===== src/rtl/tt_sweep_ctrl.sv =====
// Walks x through every minterm of an NIN-input function block, capturing f_in into tt with a
// running popcount and expected-table compare; result held on tt_valid until tt_ready.
module tt_sweep_ctrl #(
  parameter int NIN  = 7,
  parameter int PIPE = 0
) (
  input  logic                 clk,
  input  logic                 rst_n,
  input  logic                 start,
  input  logic                 abort,
  input  logic [(1<<NIN)-1:0]  exp_tt,
  output logic [NIN-1:0]       x,
  input  logic                 f_in,
  output logic                 busy,
  output logic [(1<<NIN)-1:0]  tt,
  output logic [NIN:0]         ones,
  output logic                 match,
  output logic                 tt_valid,
  input  logic                 tt_ready
);

  localparam int NT = 1 << NIN;
  localparam logic [NIN-1:0] X_LAST = '1;

  typedef enum logic [1:0] {IDLE, SWEEP, DRAIN, HOLD} state_t;

  state_t          state;
  logic [NT-1:0]   exp_q;
  logic            cap_vld;
  logic [NIN-1:0]  cap_idx;
  logic            cap_en;
  logic [NT-1:0]   tt_nxt;
  logic [NIN:0]    ones_nxt;

  // The capture tag trails x by PIPE edges so each f_in sample lands on the minterm that produced it.
  generate
    if (PIPE == 0) begin : g_nopipe
      assign cap_vld = (state == SWEEP);
      assign cap_idx = x;
    end else begin : g_pipe
      logic [NIN-1:0] tag_idx [PIPE];
      logic [PIPE-1:0] tag_vld;

      always_ff @(posedge clk) begin
        if (!rst_n || abort) begin
          tag_vld <= '0;
          for (int i = 0; i < PIPE; i++) tag_idx[i] <= '0;
        end else begin
          tag_vld[0] <= (state == SWEEP);
          tag_idx[0] <= x;
          for (int i = 1; i < PIPE; i++) begin
            tag_vld[i] <= tag_vld[i-1];
            tag_idx[i] <= tag_idx[i-1];
          end
        end
      end

      assign cap_vld = tag_vld[PIPE-1];
      assign cap_idx = tag_idx[PIPE-1];
    end
  endgenerate

  assign cap_en = cap_vld && !abort && ((state == SWEEP) || (state == DRAIN));

  always_comb begin
    tt_nxt   = tt;
    ones_nxt = ones;
    if (cap_en) begin
      tt_nxt[cap_idx] = f_in;
      ones_nxt        = ones + {{NIN{1'b0}}, f_in};
    end
  end

  always_ff @(posedge clk) begin
    if (!rst_n) begin
      state    <= IDLE;
      x        <= '0;
      tt       <= '0;
      ones     <= '0;
      match    <= 1'b0;
      tt_valid <= 1'b0;
      busy     <= 1'b0;
      exp_q    <= '0;
    end else if (abort) begin
      // Partial tt/ones are left in place; tt_valid low marks them as unusable.
      state    <= IDLE;
      x        <= '0;
      tt_valid <= 1'b0;
      busy     <= 1'b0;
    end else begin
      tt   <= tt_nxt;
      ones <= ones_nxt;
      case (state)
        IDLE: begin
          if (start) begin
            state <= SWEEP;
            busy  <= 1'b1;
            x     <= '0;
            tt    <= '0;
            ones  <= '0;
            match <= 1'b0;
            exp_q <= exp_tt;
          end
        end
        SWEEP: begin
          if (x == X_LAST) begin
            x <= '0;
            if (PIPE == 0) begin
              state    <= HOLD;
              tt_valid <= 1'b1;
              match    <= (tt_nxt == exp_q);
            end else begin
              state <= DRAIN;
            end
          end else begin
            x <= x + 1'b1;
          end
        end
        DRAIN: begin
          if (cap_vld && (cap_idx == X_LAST)) begin
            state    <= HOLD;
            tt_valid <= 1'b1;
            match    <= (tt_nxt == exp_q);
          end
        end
        HOLD: begin
          if (tt_ready) begin
            state    <= IDLE;
            tt_valid <= 1'b0;
            busy     <= 1'b0;
          end
        end
        default: state <= IDLE;
      endcase
    end
  end

endmodule


===== config.mk =====
export PLATFORM = ihp-sg13g2
export DESIGN_NAME = tt_sweep_ctrl
export DESIGN_NICKNAME = d
export VERILOG_FILES = /design/src/rtl/tt_sweep_ctrl.sv
export SDC_FILE = /design/constraint.sdc
export NUM_CORES = 1
export LEC_CHECK = 0
export ABC_CLOCK_PERIOD_IN_PS = 2200
export BUFFER_PORTS_ARGS = -buffer_cell sg13g2_buf_2
export CAP_MARGIN = 20
export CORE_MARGIN = 24
export CORE_UTILIZATION = 30
export DETAILED_ROUTE_END_ITERATION = 12
export PLACE_DENSITY = 0.47
export SLEW_MARGIN = 25
export SYNTH_ARGS = -nofsm -noshare
export SYNTH_HDL_FRONTEND = slang
export SYNTH_SLANG_ARGS = --single-unit

===== constraint.sdc =====
create_clock -name clk -period 2.2 [get_ports clk]
set_input_delay 0.33 -clock clk [delete_from_list [all_inputs] [get_ports clk]]
set_output_delay 0.33 -clock clk [all_outputs]
set_load 0.01 [all_outputs]

===== ihp-sg13g2_excerpts/config.mk =====
# Excerpt of ihp-sg13g2/config.mk
# The design's config.mk overrides what is set with ?=.
export DONT_USE_CELLS += \
sg13g2_lgcp_1 \
sg13g2_sighold \
sg13g2_slgcp_1 \
sg13g2_dfrbp_2
export MIN_ROUTING_LAYER    ?= Metal2
export MAX_ROUTING_LAYER    ?= Metal5

===== ihp-sg13g2_excerpts/tech.lef =====
# Excerpt of ihp-sg13g2/lef/sg13g2_tech.lef
LAYER Metal1
  TYPE ROUTING ;
  DIRECTION HORIZONTAL ;
  PITCH 0.42 ;
  WIDTH 0.16 ;
END Metal1
LAYER Metal2
  TYPE ROUTING ;
  DIRECTION VERTICAL ;
  PITCH 0.48 ;
  WIDTH 0.20 ;
END Metal2
LAYER Metal3
  TYPE ROUTING ;
  DIRECTION HORIZONTAL ;
  PITCH 0.42 ;
  WIDTH 0.20 ;
END Metal3
LAYER Metal4
  TYPE ROUTING ;
  DIRECTION VERTICAL ;
  PITCH 0.48 ;
  WIDTH 0.20 ;
END Metal4
LAYER Metal5
  TYPE ROUTING ;
  DIRECTION HORIZONTAL ;
  PITCH 0.42 ;
  WIDTH 0.20 ;
END Metal5
# Excerpt of ihp-sg13g2/lef/sg13g2_stdcell.lef
SITE CoreSite
  CLASS CORE ;
  SIZE 0.48 BY 3.78 ;
END CoreSite

===== ihp-sg13g2_excerpts/setRC.tcl =====
# Excerpt of ihp-sg13g2/setRC.tcl
# kohm/um and pF/um, for estimates until the routed wires are extracted.
set_layer_rc -layer Metal2 -resistance 2.53519E-03 -capacitance 1.69121E-04
set_layer_rc -layer Metal3 -resistance 1.54329E-03 -capacitance 1.82832E-04
set_layer_rc -layer Metal4 -resistance 6.31424E-04 -capacitance 1.66454E-04
set_layer_rc -layer Metal5 -resistance 6.84051E-04 -capacitance 8.57431E-05
set_wire_rc -signal -resistance 2.07259E-03 -capacitance 1.73072E-04
set_wire_rc -clock -resistance 2.48603E-03 -capacitance 1.44812E-04

===== ihp-sg13g2_excerpts/cells.lib =====
/* An excerpt, not the whole library; the values are those that the flow read. Cells: for some kinds
   of gate, the type with the most total area after synthesis (run 1). It also covers part of the
   worst setup path after synthesis (run 1). Delay tables are given for some arcs of that path, cut
   to the rows and columns near its slews and loads. Of an arc's conditions, only those that set its
   delay on the path are kept. The other tables are samples, cut to their first index points. Other
   cells, attributes and tables are omitted. */
/* ihp-sg13g2/lib/sg13g2_stdcell_typ_1p20V_25C.lib */
library (sg13g2_stdcell_typ_1p20V_25C) {
  delay_model : table_lookup;
  capacitive_load_unit (1,pf);
  leakage_power_unit : "1pW";
  time_unit : "1ns";
  voltage_unit : "1V";
  nom_temperature : 25;
  nom_voltage : 1.2;
  operating_conditions (sg13g2_stdcell_typ_1p20V_25C) {
    process : 1;
    temperature : 25;
    voltage : 1.2;
  }
  lu_table_template (TIMING_DELAY_7x7ds1) {
    variable_1 : input_net_transition;
    variable_2 : total_output_net_capacitance;
  }
  power_lut_template (passive_POWER_7x1ds1) {
    variable_1 : input_transition_time;
  }
  cell (sg13g2_buf_16) {
    area : 45.36;
    pin (X) {
      direction : "output";
      function : "A";
      timing () {
        related_pin : "A";
        timing_sense : positive_unate;
        timing_type : combinational;
        cell_fall (TIMING_DELAY_7x7ds1) {
          index_1 ("0.0186, 0.0966");
          index_2 ("0.001, 0.3744");
          values ( \
            "0.0631229, 0.12956", \
            "0.100157, 0.167888" \
          );
        }
      }
    }
    pin (A) {
      direction : "input";
      capacitance : 0.0170499;
    }
  }
  cell (sg13g2_dfrbpq_1) {
    area : 48.9888;
    cell_leakage_power : 510.516;
    pin (Q) {
      direction : "output";
      function : "IQ";
    }
    pin (CLK) {
      direction : "input";
      capacitance : 0.00276968;
      internal_power () {
        rise_power (passive_POWER_7x1ds1) {
          index_1 ("0.0186, 0.0966");
          values ( \
            "0.0110468, 0.0106605" \
          );
        }
      }
    }
    pin (D) {
      direction : "input";
      capacitance : 0.00141962;
    }
    pin (RESET_B) {
      direction : "input";
      capacitance : 0.00508666;
    }
    ff (IQ,IQN) {
      clear : "RESET_B'";
      clocked_on : "CLK";
      next_state : "D";
    }
  }
  cell (sg13g2_mux2_1) {
    area : 18.144;
    cell_leakage_power : 246.339;
    pin (X) {
      direction : "output";
      function : "(!S*A0)+(S*A1)";
    }
    pin (A0) {
      direction : "input";
      capacitance : 0.00278055;
    }
    pin (A1) {
      direction : "input";
      capacitance : 0.00288461;
    }
    pin (S) {
      direction : "input";
      capacitance : 0.00505031;
    }
  }
  cell (sg13g2_nand3_1) {
    area : 9.072;
    pin (Y) {
      direction : "output";
      function : "!(A*B*C)";
      timing () {
        related_pin : "A";
        timing_sense : negative_unate;
        timing_type : combinational;
        cell_fall (TIMING_DELAY_7x7ds1) {
          index_1 ("0.0186, 0.0966, 0.174");
          index_2 ("0.001, 0.0234");
          values ( \
            "0.0439296, 0.180243", \
            "0.0694206, 0.217081", \
            "0.0856332, 0.252329" \
          );
        }
      }
    }
    pin (A) {
      direction : "input";
      capacitance : 0.00287977;
    }
    pin (B) {
      direction : "input";
      capacitance : 0.00300949;
    }
    pin (C) {
      direction : "input";
      capacitance : 0.00297917;
    }
  }
  cell (sg13g2_nor4_2) {
    area : 21.7728;
    pin (Y) {
      direction : "output";
      function : "!(A+B+C+D)";
      timing () {
        related_pin : "A";
        timing_sense : negative_unate;
        timing_type : combinational;
        cell_rise (TIMING_DELAY_7x7ds1) {
          index_1 ("0.0186, 0.0966");
          index_2 ("0.001, 0.0468");
          values ( \
            "0.111204, 0.386114", \
            "0.13666, 0.41212" \
          );
        }
      }
    }
    pin (A) {
      direction : "input";
      capacitance : 0.00575888;
    }
    pin (B) {
      direction : "input";
      capacitance : 0.00571716;
    }
    pin (C) {
      direction : "input";
      capacitance : 0.00567206;
    }
    pin (D) {
      direction : "input";
      capacitance : 0.00553397;
    }
  }
  cell (sg13g2_o21ai_1) {
    area : 9.072;
    cell_leakage_power : 126.64;
    pin (Y) {
      direction : "output";
      function : "!((A1+A2)*B1)";
      timing () {
        related_pin : "A1";
        timing_sense : negative_unate;
        timing_type : combinational;
        cell_rise (TIMING_DELAY_7x7ds1) {
          index_1 ("0.0186, 0.0966, 0.174");
          index_2 ("0.001, 0.0234");
          values ( \
            "0.0668415, 0.223627", \
            "0.0953483, 0.256032", \
            "0.113884, 0.283765" \
          );
        }
      }
    }
    pin (A1) {
      direction : "input";
      capacitance : 0.00337155;
    }
    pin (A2) {
      direction : "input";
      capacitance : 0.0033406;
    }
    pin (B1) {
      direction : "input";
      capacitance : 0.00320963;
    }
  }
  cell (sg13g2_or4_1) {
    area : 14.5152;
    pin (X) {
      direction : "output";
      function : "(A+B+C+D)";
      timing () {
        related_pin : "D";
        timing_sense : positive_unate;
        timing_type : combinational;
        cell_fall (TIMING_DELAY_7x7ds1) {
          index_1 ("0.0186, 0.0966, 0.174");
          index_2 ("0.001, 0.0234, 0.039");
          values ( \
            "0.140717, 0.227439, 0.269335", \
            "0.166576, 0.253652, 0.295168", \
            "0.190548, 0.278023, 0.319844" \
          );
        }
      }
    }
    pin (A) {
      direction : "input";
      capacitance : 0.00258785;
    }
    pin (B) {
      direction : "input";
      capacitance : 0.00249715;
    }
    pin (C) {
      direction : "input";
      capacitance : 0.00246439;
    }
    pin (D) {
      direction : "input";
      capacitance : 0.00238229;
    }
  }
  cell (sg13g2_xor2_1) {
    area : 14.5152;
    pin (X) {
      direction : "output";
      function : "(A^B)";
      timing () {
        related_pin : "B";
        timing_sense : positive_unate;
        timing_type : combinational;
        when : "!A";
        cell_fall (TIMING_DELAY_7x7ds1) {
          index_1 ("0.0186, 0.0966, 0.174");
          index_2 ("0.001, 0.0234");
          values ( \
            "0.0809645, 0.141876", \
            "0.112178, 0.174534", \
            "0.133433, 0.197358" \
          );
        }
      }
    }
    pin (A) {
      direction : "input";
      capacitance : 0.00574527;
    }
    pin (B) {
      direction : "input";
      capacitance : 0.00513561;
    }
  }
}

* The excerpt's cells in the synthesized netlist (run 1)
** Cells by type
- dfrbpq_1 :: number 276, total area 13520.9 um^2
- mux2_1 :: number 209, total area 3792.1 um^2
- o21ai_1 :: number 210, total area 1905.1 um^2
- nand3_1 :: number 96, total area 870.9 um^2
- nor4_2 :: number 16, total area 348.4 um^2
- xor2_1 :: number 23, total area 333.8 um^2
- or4_1 :: number 7, total area 101.6 um^2
- buf_16 :: number 2, total area 90.7 um^2
- types not in the excerpt (29) :: number 1055, total area 9655.3 um^2
- all cells :: number 1894, total area 30618.8 um^2

* Slew, load and delay along the worst setup path after synthesis (run 1)
OpenSTA, ideal clock, no wires.
** Launch
- Path kind :: input -> register
- Input arrival :: 0.3300 ns
** Arcs
- buf_16 :: pins A to X, edges fall to fall, input transition 0.0000 ns, load capacitance 0.0274 pF, arc delay 0.0590 ns, output arrival 0.3890 ns
- or3_1 :: pins A to X, edges fall to fall, input transition 0.0205 ns, load capacitance 0.0026 pF, arc delay 0.1389 ns, output arrival 0.5279 ns
- buf_2 :: pins A to X, edges fall to fall, input transition 0.0331 ns, load capacitance 0.0232 pF, arc delay 0.0978 ns, output arrival 0.6256 ns
- nor4_1 :: pins B to Y, edges fall to rise, input transition 0.0482 ns, load capacitance 0.0118 pF, arc delay 0.2490 ns, output arrival 0.8747 ns
- mux2_1 :: pins S to X, edges rise to fall, input transition 0.2582 ns, load capacitance 0.0050 pF, arc delay 0.2217 ns, output arrival 1.0964 ns
- xor2_1 :: pins B to X, edges fall to fall, input transition 0.0417 ns, load capacitance 0.0058 pF, arc delay 0.1034 ns, output arrival 1.1998 ns
- nor4_2 :: pins A to Y, edges fall to rise, input transition 0.0580 ns, load capacitance 0.0029 pF, arc delay 0.1356 ns, output arrival 1.3354 ns
- nand3_1 :: pins A to Y, edges rise to fall, input transition 0.0904 ns, load capacitance 0.0025 pF, arc delay 0.0770 ns, output arrival 1.4124 ns
- or4_1 :: pins B to X, edges fall to fall, input transition 0.0580 ns, load capacitance 0.0023 pF, arc delay 0.1997 ns, output arrival 1.6121 ns
- or4_1 :: pins D to X, edges fall to fall, input transition 0.0399 ns, load capacitance 0.0033 pF, arc delay 0.1566 ns, output arrival 1.7687 ns
- o21ai_1 :: pins A1 to Y, edges fall to rise, input transition 0.0430 ns, load capacitance 0.0014 pF, arc delay 0.0787 ns, output arrival 1.8474 ns
** At the end point
- Data arrival time :: 1.8474 ns
- Required time :: 2.0710 ns
- Slack :: 0.2236 ns

==> results of run 1 <==
==> per-stage QoR <==
stage	setup TNS (ns)	utilization, %
floorplan	0	-
global placement	-0.467	37.6
detailed placement	-0.412	37.6
CTS	-0.0948	39.9
global route	-0.222	40.0
finish	-0.0971	40.0
==> kinds of logic after synthesis <==
group | synth area share (%)
other | 0.0237
buffers and inverters | 8.39
XOR/XNOR | 3.08
AO/OA/AOI/OAI | 13.0
multiplexers | 12.5
flip-flops | 44.2
AND/OR/NAND/NOR | 18.9
==> worst min path at each step <==
stage / end / slack, ns / cells past startpoint
floorplan: match / 0.29 / 2
global placement: ones[2] / 0.29 / 2
detailed placement: ones[2] / 0.30 / 2
CTS: state[0] / 0.23 / 4
global route: exp_q[122] / 0.25 / 3
finish: state[0] / 0.28 / 4
==> power by group <==
group / total [uW] / switching [uW] / internal, uW
registers: 7030 / 95.5 / 6940
logic: 841 / 452 / 389
clock network: 4900 / 1650 / 3240
==> placed cells by master, fill, tap and decap left out, types with 39 or more instances in the layout <==
master	synthesis	routed
sg13g2_xnor2_1	42	42
sg13g2_tiehi	1	276
sg13g2_buf_16	2	51
sg13g2_nand2_1	91	89
sg13g2_a22oi_1	74	74
sg13g2_mux2_1	209	208
sg13g2_nand4_1	39	39
sg13g2_and2_1	148	147
sg13g2_dfrbpq_1	276	273
sg13g2_buf_2	50	344
sg13g2_inv_1	107	107
sg13g2_a21oi_1	108	108
sg13g2_nor2_1	94	91
sg13g2_o21ai_1	210	210
sg13g2_buf_1	109	377
sg13g2_nand3_1	96	96
==> worst reg2reg max path: cells and delay by family, from the launching register on <==
| kind | cells | stage delay [ns] |
|---|---|---|
| and+or+nand+nor | 7 | 1.27 |
| buffers and inverters | 3 | 0.37 |
| AOI/OAI and AO/OA | 2 | 0.27 |
| DFF | 1 | 0.25 |
==> layer usage <==
metal   up-vias  wire length (um)  track usage [%]
Metal3      564             53000             18.1
Metal4       19              5430            0.546
Metal5        -               235           0.0375
Metal2     7827             50700             22.8
Metal1     8314                 -                -
==> final cells by class <==
class | instances | share of cell area, %
inverters | 107 | 1.45
multi-input cells | 1311 | 36.4
tie cells | 276 | 5.00
repair buffers | 786 | 17.9
clock inverters | 1 | 0.0272
clock buffers | 49 | 5.54
flip-flops and latches | 276 | 33.7
==> sequential cells by signal, summed over array words and instances (netlist names) <==
signal / flops
x: 7
state: 2
tt_valid: 1
busy: 1
tt: 128
exp_q: 128
match: 1
ones: 8
==> what timing repair did <==
action                     in CTS  in global routing
pin swaps                      12                 14
setup buffers                   9                  5
gates cloned                    0                  0
setup endpoints to repair       1                  1
hold buffers                    0                  0
gates resized for setup        14                 10
==> metrics.md, run 1 <==
| Metric | Value |
|---|---|
| Count of final setup violators | 1 |
| Root buffer cell | sg13g2_buf_16 |
| DIE AREA | around 140,000 sq um |
| Number of max-slew violations in the final report | 0 |
| Max-fanout violation count | 0 |
| Classification of the worst-slack hold path | in -> reg |
| Violations in the final reports | setup timing |
| Top-level I/O count | 280 |
| Die width | between 300 and 400 um |
| Antenna viol nets, final | 0 |
| Crit-path max cell delay | 0.26 ns |
| Number of stages on the worst setup path | 12 |
| Worst Hold Margin | between 0.2 and 0.3 ns |
| Flop-to-flop setup slack | -0.1 ns |
| Share of the yosys chip area belonging to registers | between 40% and 50% |
| Core Footprint | between 100,000 and 150,000 sq um |
| Synthesized area divided by synthesized cell count | about 16 sq um |
| Final period util | 104% |
| Most frequent cell after synthesis | sg13g2_dfrbpq_1 |
| Cell area after synthesis | around 30,000 sq um |
| Final hold violation count | 0 |
| Synthesized netlist cell count | between 1.5k and 2k |
| Crit. End Element | flip-flop |
| Max-Slew Margin vs Limit | slightly below 90% |
| 1st-pass router iterations | 5 |
| Count of unique library cells instantiated by Yosys | 37 |
| Final setup margin | -0.0971 ns |
| Post-detailed-route wirelength per cell | ~40 um |
| First-pass GRT wire length | approximately 150,000 um |
| Max-cap violations | 0 |
| Area delta synth->final | 30.9% |
| Synth area leader | sg13g2_dfrbpq_1 |
| Highest Clock Rate | between 400 and 500 MHz |
| Number of design rule violations left after detail routing | 0 |
| Nets | about 2.9k |
| Final HPWL DP | roughly 90,000 um |
| Storage element area | between 10,000 and 15,000 sq um |
| Clk Latency, worst-skew pair | between 0.2 and 0.3 ns |
| Initial standard-cell utilization of the core | a little under a third |
| Top fanout value on the critical path | 8 |
| #FFs+latches synth | between 200 and 300 |
| Clock-pin slew on the worst setup and hold paths | approximately 0.030 ns |
| Crit Reg-Reg Startpoint | state[0] |
| Worst Clk Skew | roughly 0.012 ns |
| Number of antenna violations at the first check in global routing | 0 |
| Startpoint kind of the worst setup timing path | flip-flop |
| Total power consumption of the routed design | approximately 13,000 uW |
| Reg-to-Reg End | match |
| Final estimated routing congestion in global placement | 0.581 |
| Cell family contributing the most delay on the critical path | simple AND/OR/NAND/NOR gates |
| Leakage power total | around 3.9 uW |
| Worst setup path startpoint | state[0] |
| Filler Cells Inserted | between 6k and 7k |
| Fin area | ~40,000 sq um |
| Shortest period the worst path allows | ~2.3 ns |
| Number of global-route vias before repair | 17.0k |
| Count of antenna diodes in the layout | 0 |
| Ranking of synthesized cells by instance count | 276 x sg13g2_dfrbpq_1, 210 x sg13g2_o21ai_1, 209 x sg13g2_mux2_1, 148 x sg13g2_and2_1, 109 x sg13g2_buf_1 |
| Critical path's slowest cell | sg13g2_nand4_1 |
| Outcome | finished, violations left |
| Slew @ Worst Pin | 0.322 ns |
| Cell types occupying the most area after synthesis | sg13g2_dfrbpq_1 44%, sg13g2_mux2_1 12%, sg13g2_o21ai_1 6.2% |
| DP Worst Slack | -0.412 ns |
| DIE HEIGHT | 367 um |
| Number of sinks driven by the clock tree | ~280 |
| Most used DFF post-synth | sg13g2_dfrbpq_1 |
| Total track usage | about 10% |
| Total number of yosys warnings | 1 |
| Inst Count DP | around 2.7k |
| Cell type with the highest occurrence count on the critical path | sg13g2_nand4_1 |
| Inserted tap cell count | 0 |
| Peak VDD IR | around 12 mV |
| Worst Hold Launch | tt_ready |
| Number of placement rows | 83 |
| Number of buffers between clock root and the deepest sink | 3 |
| Depth of the most critical reg-to-reg path | 12 |
| Arrival time at the worst endpoint | ~2.5 ns |
| Global route overflow | 0 |
| Top cell type's share of synthesized area | 44.2% |
| Cell breakdown of the critical path | nor2b_2 -> nand4_1 -> buf_8 -> buf_2 -> o21ai_1 -> nand4_1 -> nor4_2 -> nand4_1 -> buf_2 -> or4_1 -> or4_1 -> o21ai_1 |
| Deepest level of the CTS H-tree | 3 |
| Required time of the critical path | about 2.4 ns |
| Type of the worst setup path | reg -> reg |
| Total power density per cell area | around 320 nW/um^2 |
| Number of DRC markers in iteration 0 | around 1.2k |
| Via count normalized by instance count | around 6.0 |
| Unrepaired setup endpoints after global routing | yes |
| TritonCTS Buffers | 44 |
| Final Instance Count excl. Fillers | around 2.8k |
| Overall via count from detail_route | around 17k |
| Buffering stage count on the worst path with inverters included | 3 |
| Wire length reported by the detailed router | 109,000 um |
| End of the critical path | match |
| Fraction of final layout cells with drive strength greater than 1 | between 10% and 20% |
| Area after detailed placement | 37,600 sq um |
| Largest net degree at the start of global routing | 9 |
| IO buf count | approximately 280 |
| Area of combinational cells with multiple inputs | 14,600 sq um |
| CTS tree | built |
Note: power is estimated with default switching activity, not from simulation.
==> run 2, diff against run 1 <==
--- a/config.mk
+++ b/config.mk
@@ -10,6 +10,7 @@
 export CAP_MARGIN = 20
 export CORE_MARGIN = 24
 export CORE_UTILIZATION = 30
+export CTS_BUF_LIST = sg13g2_buf_8 sg13g2_buf_16
 export DETAILED_ROUTE_END_ITERATION = 12
 export PLACE_DENSITY = 0.47
 export SLEW_MARGIN = 25
==> constraint.sdc (replaced) <==
create_clock -name clk -period 2.2 [get_ports clk]
set_input_delay 0.11 -clock clk [delete_from_list [all_inputs] [get_ports clk]]
set_output_delay 0.11 -clock clk [all_outputs]
set_load 0.01 [all_outputs]
==> metrics.md, run 2 (same netlist as run 1, synthesis figures left out) <==
| Metric | Value |
|---|---|
| Final estimated routing congestion in global placement | ~0.57 |
| Number of global-route vias before repair | 16.6k |
| Cell breakdown of the critical path | buf_8 -> buf_8 -> or2_2 -> nor4_2 -> buf_1 -> mux2_1 -> a22oi_1 -> nand4_1 -> or4_1 -> nor4_2 -> nand4_1 -> o21ai_1 |
| DIE AREA | 135,000 sq um |
| Crit. End Element | flip-flop |
| Deepest level of the CTS H-tree | 3 |
| Total track usage | between 10% and 20% |
| Outcome | finished, violations left |
| Final period util | 108% |
| Post-detailed-route wirelength per cell | approximately 39 um |
| Core Footprint | ~100,000 sq um |
| First-pass GRT wire length | about 150,000 um |
| Hold bufs inserted after CTS | 0 |
| Via count normalized by instance count | about 6 |
| Critical path's slowest cell | sg13g2_nand4_1 |
| Required time of the critical path | roughly 2.4 ns |
| Number of antenna violations at the first check in global routing | 0 |
| Worst setup path startpoint | x[6] |
| Slew @ Worst Pin | between 0.3 and 0.4 ns |
| Unrepaired setup endpoints after global routing | yes |
| Number of design rule violations left after detail routing | 0 |
| Antenna viol nets, final | 0 |
| Largest net degree at the start of global routing | 9 |
| Leakage power total | roughly 4 uW |
| Highest Clock Rate | between 400 and 500 MHz |
| Crit Reg-Reg Startpoint | x[6] |
| Nets | 2,863 |
| Inserted tap cell count | 0 |
| Number of buffers between clock root and the deepest sink | 3 |
| Wire length reported by the detailed router | between 100,000 and 150,000 um |
| Count of antenna diodes in the layout | 0 |
| Number of DRC markers in iteration 0 | ~1.0k |
| Max-cap violations | 0 |
| Total power consumption of the routed design | 12,800 uW |
| Worst Clk Skew | a little under 0.01 ns |
| Max-Slew Margin vs Limit | 84.4% |
| Number of placement rows | 83 |
| Classification of the worst-slack hold path | in -> reg |
| Commonest cells after routing, fill and taps aside | 339 x sg13g2_buf_2, 325 x sg13g2_buf_1, 276 x sg13g2_tiehi |
| Fraction of final layout cells with drive strength greater than 1 | roughly 18% |
| Final hold violation count | 0 |
| Area delta synth->final | 28.3% |
| Top-level I/O count | 280 |
| Crit-path max cell delay | roughly 0.36 ns |
| Type of the worst setup path | reg -> reg |
| Number of sinks driven by the clock tree | around 280 |
| Max-fanout violation count | 0 |
| Root buffer cell | sg13g2_buf_16 |
| Top Registers | exp_q (128), tt (128), ones (8) |
| Final setup margin | -0.174 ns |
| Peak VDD IR | approximately 6.0 mV |
| 1st-pass router iterations | 5 |
| Violations in the final reports | setup timing |
| Clk Latency, worst-skew pair | between 0.2 and 0.3 ns |
| Shortest period the worst path allows | roughly 2.4 ns |
| Final Core Density | a little under 40% |
| DIE HEIGHT | 367 um |
| Count of final setup violators | 2 |
| Final HPWL DP | around 90,000 um |
| CTS tree | built |
| Clock-pin slew on the worst setup and hold paths | around 0.030 ns |
| Most common library cell in the layout ignoring fill and taps | sg13g2_buf_2 |
| Total power density per cell area | around 320 nW/um^2 |
| Initial standard-cell utilization of the core | 30.6% |
| Overall via count from detail_route | 16.5k |
| Startpoint kind of the worst setup timing path | flip-flop |
| Worst Hold Launch | tt_ready |
| Arrival time at the worst endpoint | between 2 and 3 ns |
| Global route overflow | 0 |
| Number of max-slew violations in the final report | 0 |
| IO buf count | approximately 280 |
| Top fanout value on the critical path | 6 |
| TritonCTS Buffers | 44 |
| Die width | 367 um |
[run 2: layer usage]
layer   global-route usage, %  vias to the layer above  wire (um)
Metal1                      -                     8181          -
Metal3                   17.9                      589      52600
Metal2                   22.2                     7711      48500
Metal5                      0                        -        209
Metal4                  0.438                       19       5540
[run 2: power by group]
part           internal, uW  switching, uW
Clock                  3240           1670
Combinational           374            445
Sequential             6940           88.7
[run 2: final cells by class]
cell class	instances	area, sq um
clock buffer	49	2220
fill	6438	60900
multi-input combinational	1311	14600
timing repair buffer	713	6350
sequential	276	13500
inverter	107	582
tie	276	2000
clock inverter	1	10.9
[run 2: critical path: cells and delay by family (launching register included)]
family	cells	cell delay (ns)
simple gates	6	1.20
mux	1	0.19
flops	1	0.21
buf+inv	3	0.27
compound gates	2	0.38
[run 2: stage by stage]
step                      setup slack, ns  hold WS [ns]  cells  setup TNS [ns]  area, sq um
final                              -0.174        0.0855   2733          -0.274        39300
after global routing               -0.248        0.0266   2733          -0.463        39300
after CTS                          -0.188        0.0249   2730          -0.250        39200
after detailed placement           -0.296         0.304   2647          -0.296        36600
after global placement             -0.337         0.291   2647          -0.337        36600
after floorplan                     0.304         0.268   2169               0        32600
[run 2: timing repair]
item,CTS,global route
pin swaps,13,12
setup endpoints to repair,1,2
resized for setup,13,17
setup buffers,33,7
hold endpoints to repair,0,0
[run 2: worst paths after layout]
path / slack, ns / cells after the start / end
max: -0.17 / 12 / match
min: 0.09 / 4 / state[0]
max reg2reg: -0.17 / 12 / match
min reg2reg: 0.31 / 2 / ones[2]
==> run 3, diff against run 2 <==
--- a/config.mk
+++ b/config.mk
@@ -5,6 +5,7 @@
 export SDC_FILE = /design/constraint.sdc
 export NUM_CORES = 1
 export LEC_CHECK = 0
+export ABC_AREA = 1
 export ABC_CLOCK_PERIOD_IN_PS = 2200
 export BUFFER_PORTS_ARGS = -buffer_cell sg13g2_buf_2
 export CAP_MARGIN = 20
@@ -12,6 +13,7 @@
 export CORE_UTILIZATION = 30
 export CTS_BUF_LIST = sg13g2_buf_8 sg13g2_buf_16
 export DETAILED_ROUTE_END_ITERATION = 12
+export MAX_ROUTING_LAYER = Metal4
 export PLACE_DENSITY = 0.47
 export SLEW_MARGIN = 25
 export SYNTH_ARGS = -nofsm -noshare
==> metrics.md, run 3 <==
| Metric | Value |
|---|---|
| 1st-pass router iterations | 5 |
| Top cell type's share of synthesized area | a little over two fifths |
| Clk Latency, worst-skew pair | 0.28 ns |
| Type of the worst setup path | reg -> reg |
| Arrival time at the worst endpoint | around 2.2 ns |
| Commonest cells after routing, fill and taps aside | 344 x sg13g2_nand2_1, 324 x sg13g2_nand3_1, 320 x sg13g2_buf_2 |
| DRT Metal2 WL | ~54,000 um |
| Fraction of final layout cells with drive strength greater than 1 | a little under a fifth |
| Shortest period the worst path allows | 2.07 ns |
| Area after detailed placement | ~36,000 sq um |
| Global routing Metal4 resource utilization | less than 1% |
| Most frequent cell after synthesis | sg13g2_nand2_1 |
| Number of global-route vias before repair | ~18k |
| Outcome | complete, no violations |
| Startpoint kind of the worst setup timing path | flip-flop |
| Top Registers | exp_q (128), tt (128), ones (8) |
| Final estimated routing congestion in global placement | approximately 0.65 |
| Count of unique library cells instantiated by Yosys | 30 |
| Number of antenna violations at the first check in global routing | 0 |
| Peak VDD IR | around 15 mV |
| Leakage power total | between 4 and 5 uW |
| #FFs+latches synth | around 280 |
| Post-detailed-route wirelength per cell | about 35 um |
| Number of max-slew violations in the final report | 0 |
| Synth area leader | sg13g2_dfrbpq_1 |
| Clock-pin slew on the worst setup and hold paths | 0.03 ns |
| Max-Slew Margin vs Limit | 83.2% |
| Metal3 global-route usage | between 10% and 20% |
| Final HPWL DP | 92,500 um |
| GR peak layer | Metal2 |
| Ranking of synthesized cells by instance count | 349 x sg13g2_nand2_1, 324 x sg13g2_nand3_1, 276 x sg13g2_dfrbpq_1, 264 x sg13g2_o21ai_1, 208 x sg13g2_inv_1 |
| Worst Clk Skew | approximately 0.0096 ns |
| Max-cap violations | 0 |
| Area delta synth->final | 25.8% |
| Highest Clock Rate | a little under 500 MHz |
| Most common library cell in the layout ignoring fill and taps | sg13g2_nand2_1 |
| Count of antenna diodes in the layout | 0 |
| Count of final setup violators | 0 |
| Initial standard-cell utilization of the core | 30.4% |
| DIE HEIGHT | approximately 370 um |
| Max-fanout violation count | 0 |
| Via count normalized by instance count | about 5.8 |
| Storage element area | around 14,000 sq um |
| Synthesized area divided by synthesized cell count | roughly 14 sq um |
| Classification of the worst-slack hold path | in -> reg |
| Area of combinational cells with multiple inputs | around 14,000 sq um |
| Nets | about 3.2k |
| Total track usage | about 14% |
| Number of DRC markers in iteration 0 | around 1.1k |
| Total number of yosys warnings | 1 |
| Wire length reported by the detailed router | 110,000 um |
| TritonCTS Buffers | 44 |
| Die width | about 370 um |
| Share of the yosys chip area belonging to registers | between 40% and 50% |
| Final period util | a little over nine tenths |
| Overall via count from detail_route | 17.9k |
| CTS tree | built |
| Metal4 routed WL | roughly 4000 um |
| Core Footprint | ~100,000 sq um |
| Largest net degree at the start of global routing | 9 |
| Most used DFF post-synth | sg13g2_dfrbpq_1 |
| Slew @ Worst Pin | roughly 0.42 ns |
| Number of buffers between clock root and the deepest sink | 3 |
| IO buf count | roughly 280 |
| Number of design rule violations left after detail routing | 0 |
| Deepest level of the CTS H-tree | 3 |
| Fin area | ~40,000 sq um |
| DIE AREA | between 100,000 and 150,000 sq um |
| Total power density per cell area | 329 nW/um^2 |
| Number of sinks driven by the clock tree | between 200 and 300 |
| Total power consumption of the routed design | 13,100 uW |
| Root buffer cell | sg13g2_buf_16 |
| Top-level I/O count | 280 |
| Required time of the critical path | 2.36 ns |
| Metal2 track utilization from global routing | 23.5% |
| Wire length on Metal3 | 51,600 um |
| Number of placement rows | between 80 and 90 |
| First-pass GRT wire length | ~150,000 um |
| Top fanout value on the critical path | 8 |
| Global route overflow | 0 |
| Inserted tap cell count | 0 |
| Worst Hold Margin | a little over 0.05 ns |
| Crit. End Element | flip-flop |
| Final hold violation count | 0 |
| Antenna viol nets, final | 0 |
| Cell area after synthesis | 31,600 sq um |
| Cell types occupying the most area after synthesis | sg13g2_dfrbpq_1 43%, sg13g2_nand3_1 9.3%, sg13g2_nand2_1 8.0% |
| Synthesized netlist cell count | between 2k and 2.5k |
| Filler Cells Inserted | ~6.9k |
-- run 3: cell count changes after synthesis, sizes merged, moves of 18 or more --
| cell | change |
|---|---|
| nand3 | +228 |
| inv | +114 |
| mux2 | -210 |
| o21ai | +54 |
| nor2 | +114 |
| and2 | -147 |
| a22oi | -74 |
| nand2b | +54 |
| nand4 | +34 |
| a21oi | +54 |
| xor2 | -21 |
| a21o | -18 |
| nand2 | +336 |
| nor4 | -40 |
-- run 3: final cells by class --
type	instances	share of cell area [%]
Tie cell	276	5.03
Inverter	221	3.21
Clock inverter	1	0.0273
Sequential cell	276	34.0
Timing Repair Buffer	679	16.4
Clock buffer	49	5.58
Multi-Input combinational cell	1601	35.7
-- run 3: layer usage --
metal | up-vias | part of all wire, %
Metal1 | 9091 | -
Metal2 | 8358 | 49
Metal3 | 456 | 47
Metal4 | 0 | 3.8
Metal5 | - | 0
-- run 3: power breakdown --
part	switching, uW	total [uW]	internal, uW
Sequential	73.6	7090	7020
Combinational	667	1030	359
Clock	1720	4970	3240
-- run 3: through the flow --
step	util [%]	setup slack (ns)	setup TNS [ns]	cells
after CTS	38.0	0.00169	0	3091
after global routing	38.2	-0.0193	-0.0193	3103
after global placement	34.7	-0.0916	-0.0916	2967
after detailed placement	34.7	-0.102	-0.102	2967
final	38.2	0.132	0	3103
after floorplan	-	0.645	0	2561
-- run 3: worst paths after layout --
path              start  cells after the start    endpoint  slack [ns]
max            state[1]                     17       match        0.13
min          exp_tt[34]                      3   exp_q[34]        0.05
max reg2reg    state[1]                     17       match        0.13
min reg2reg  exp_q[123]                      2  exp_q[123]        0.30
-- run 3: logic make-up (layout without fill, tap and decap cells) --
group | after synthesis | count (layout) | share of synthesized area, %
buf+inv | 408 | 950 | 12.5
flops | 276 | 276 | 42.7
xor+xnor | 29 | 29 | 1.33
simple gates | 1145 | 1145 | 31.1
other cells | 1 | 276 | 0.0229
compound gates | 427 | 427 | 12.3
-- run 3: what timing repair did --
item,CTS,global route
pin swaps,3,13
hold endpoints to repair,73,0
resized for setup,6,26
hold buffers,73,0
endpoints found under the setup margin,1,1
setup buffers,1,12
-- run 3: worst max-delay path, stage by stage (launching register included) --
cell             delay [ns]
sg13g2_dfrbpq_2        0.24
sg13g2_inv_8           0.04
sg13g2_nand2_2         0.09
sg13g2_nor3_2          0.13
sg13g2_buf_8           0.13
sg13g2_buf_1           0.15
sg13g2_nand3_1         0.12
sg13g2_nand2b_1        0.15
sg13g2_nand2_1         0.07
sg13g2_nand2_1         0.07
sg13g2_nand2_2         0.11
sg13g2_nand2_1         0.08
sg13g2_nor2_1          0.18
sg13g2_nor2b_1         0.17
sg13g2_nand2_2         0.07
sg13g2_nor2_2          0.06
sg13g2_nand2_2         0.05
sg13g2_a21oi_2         0.05
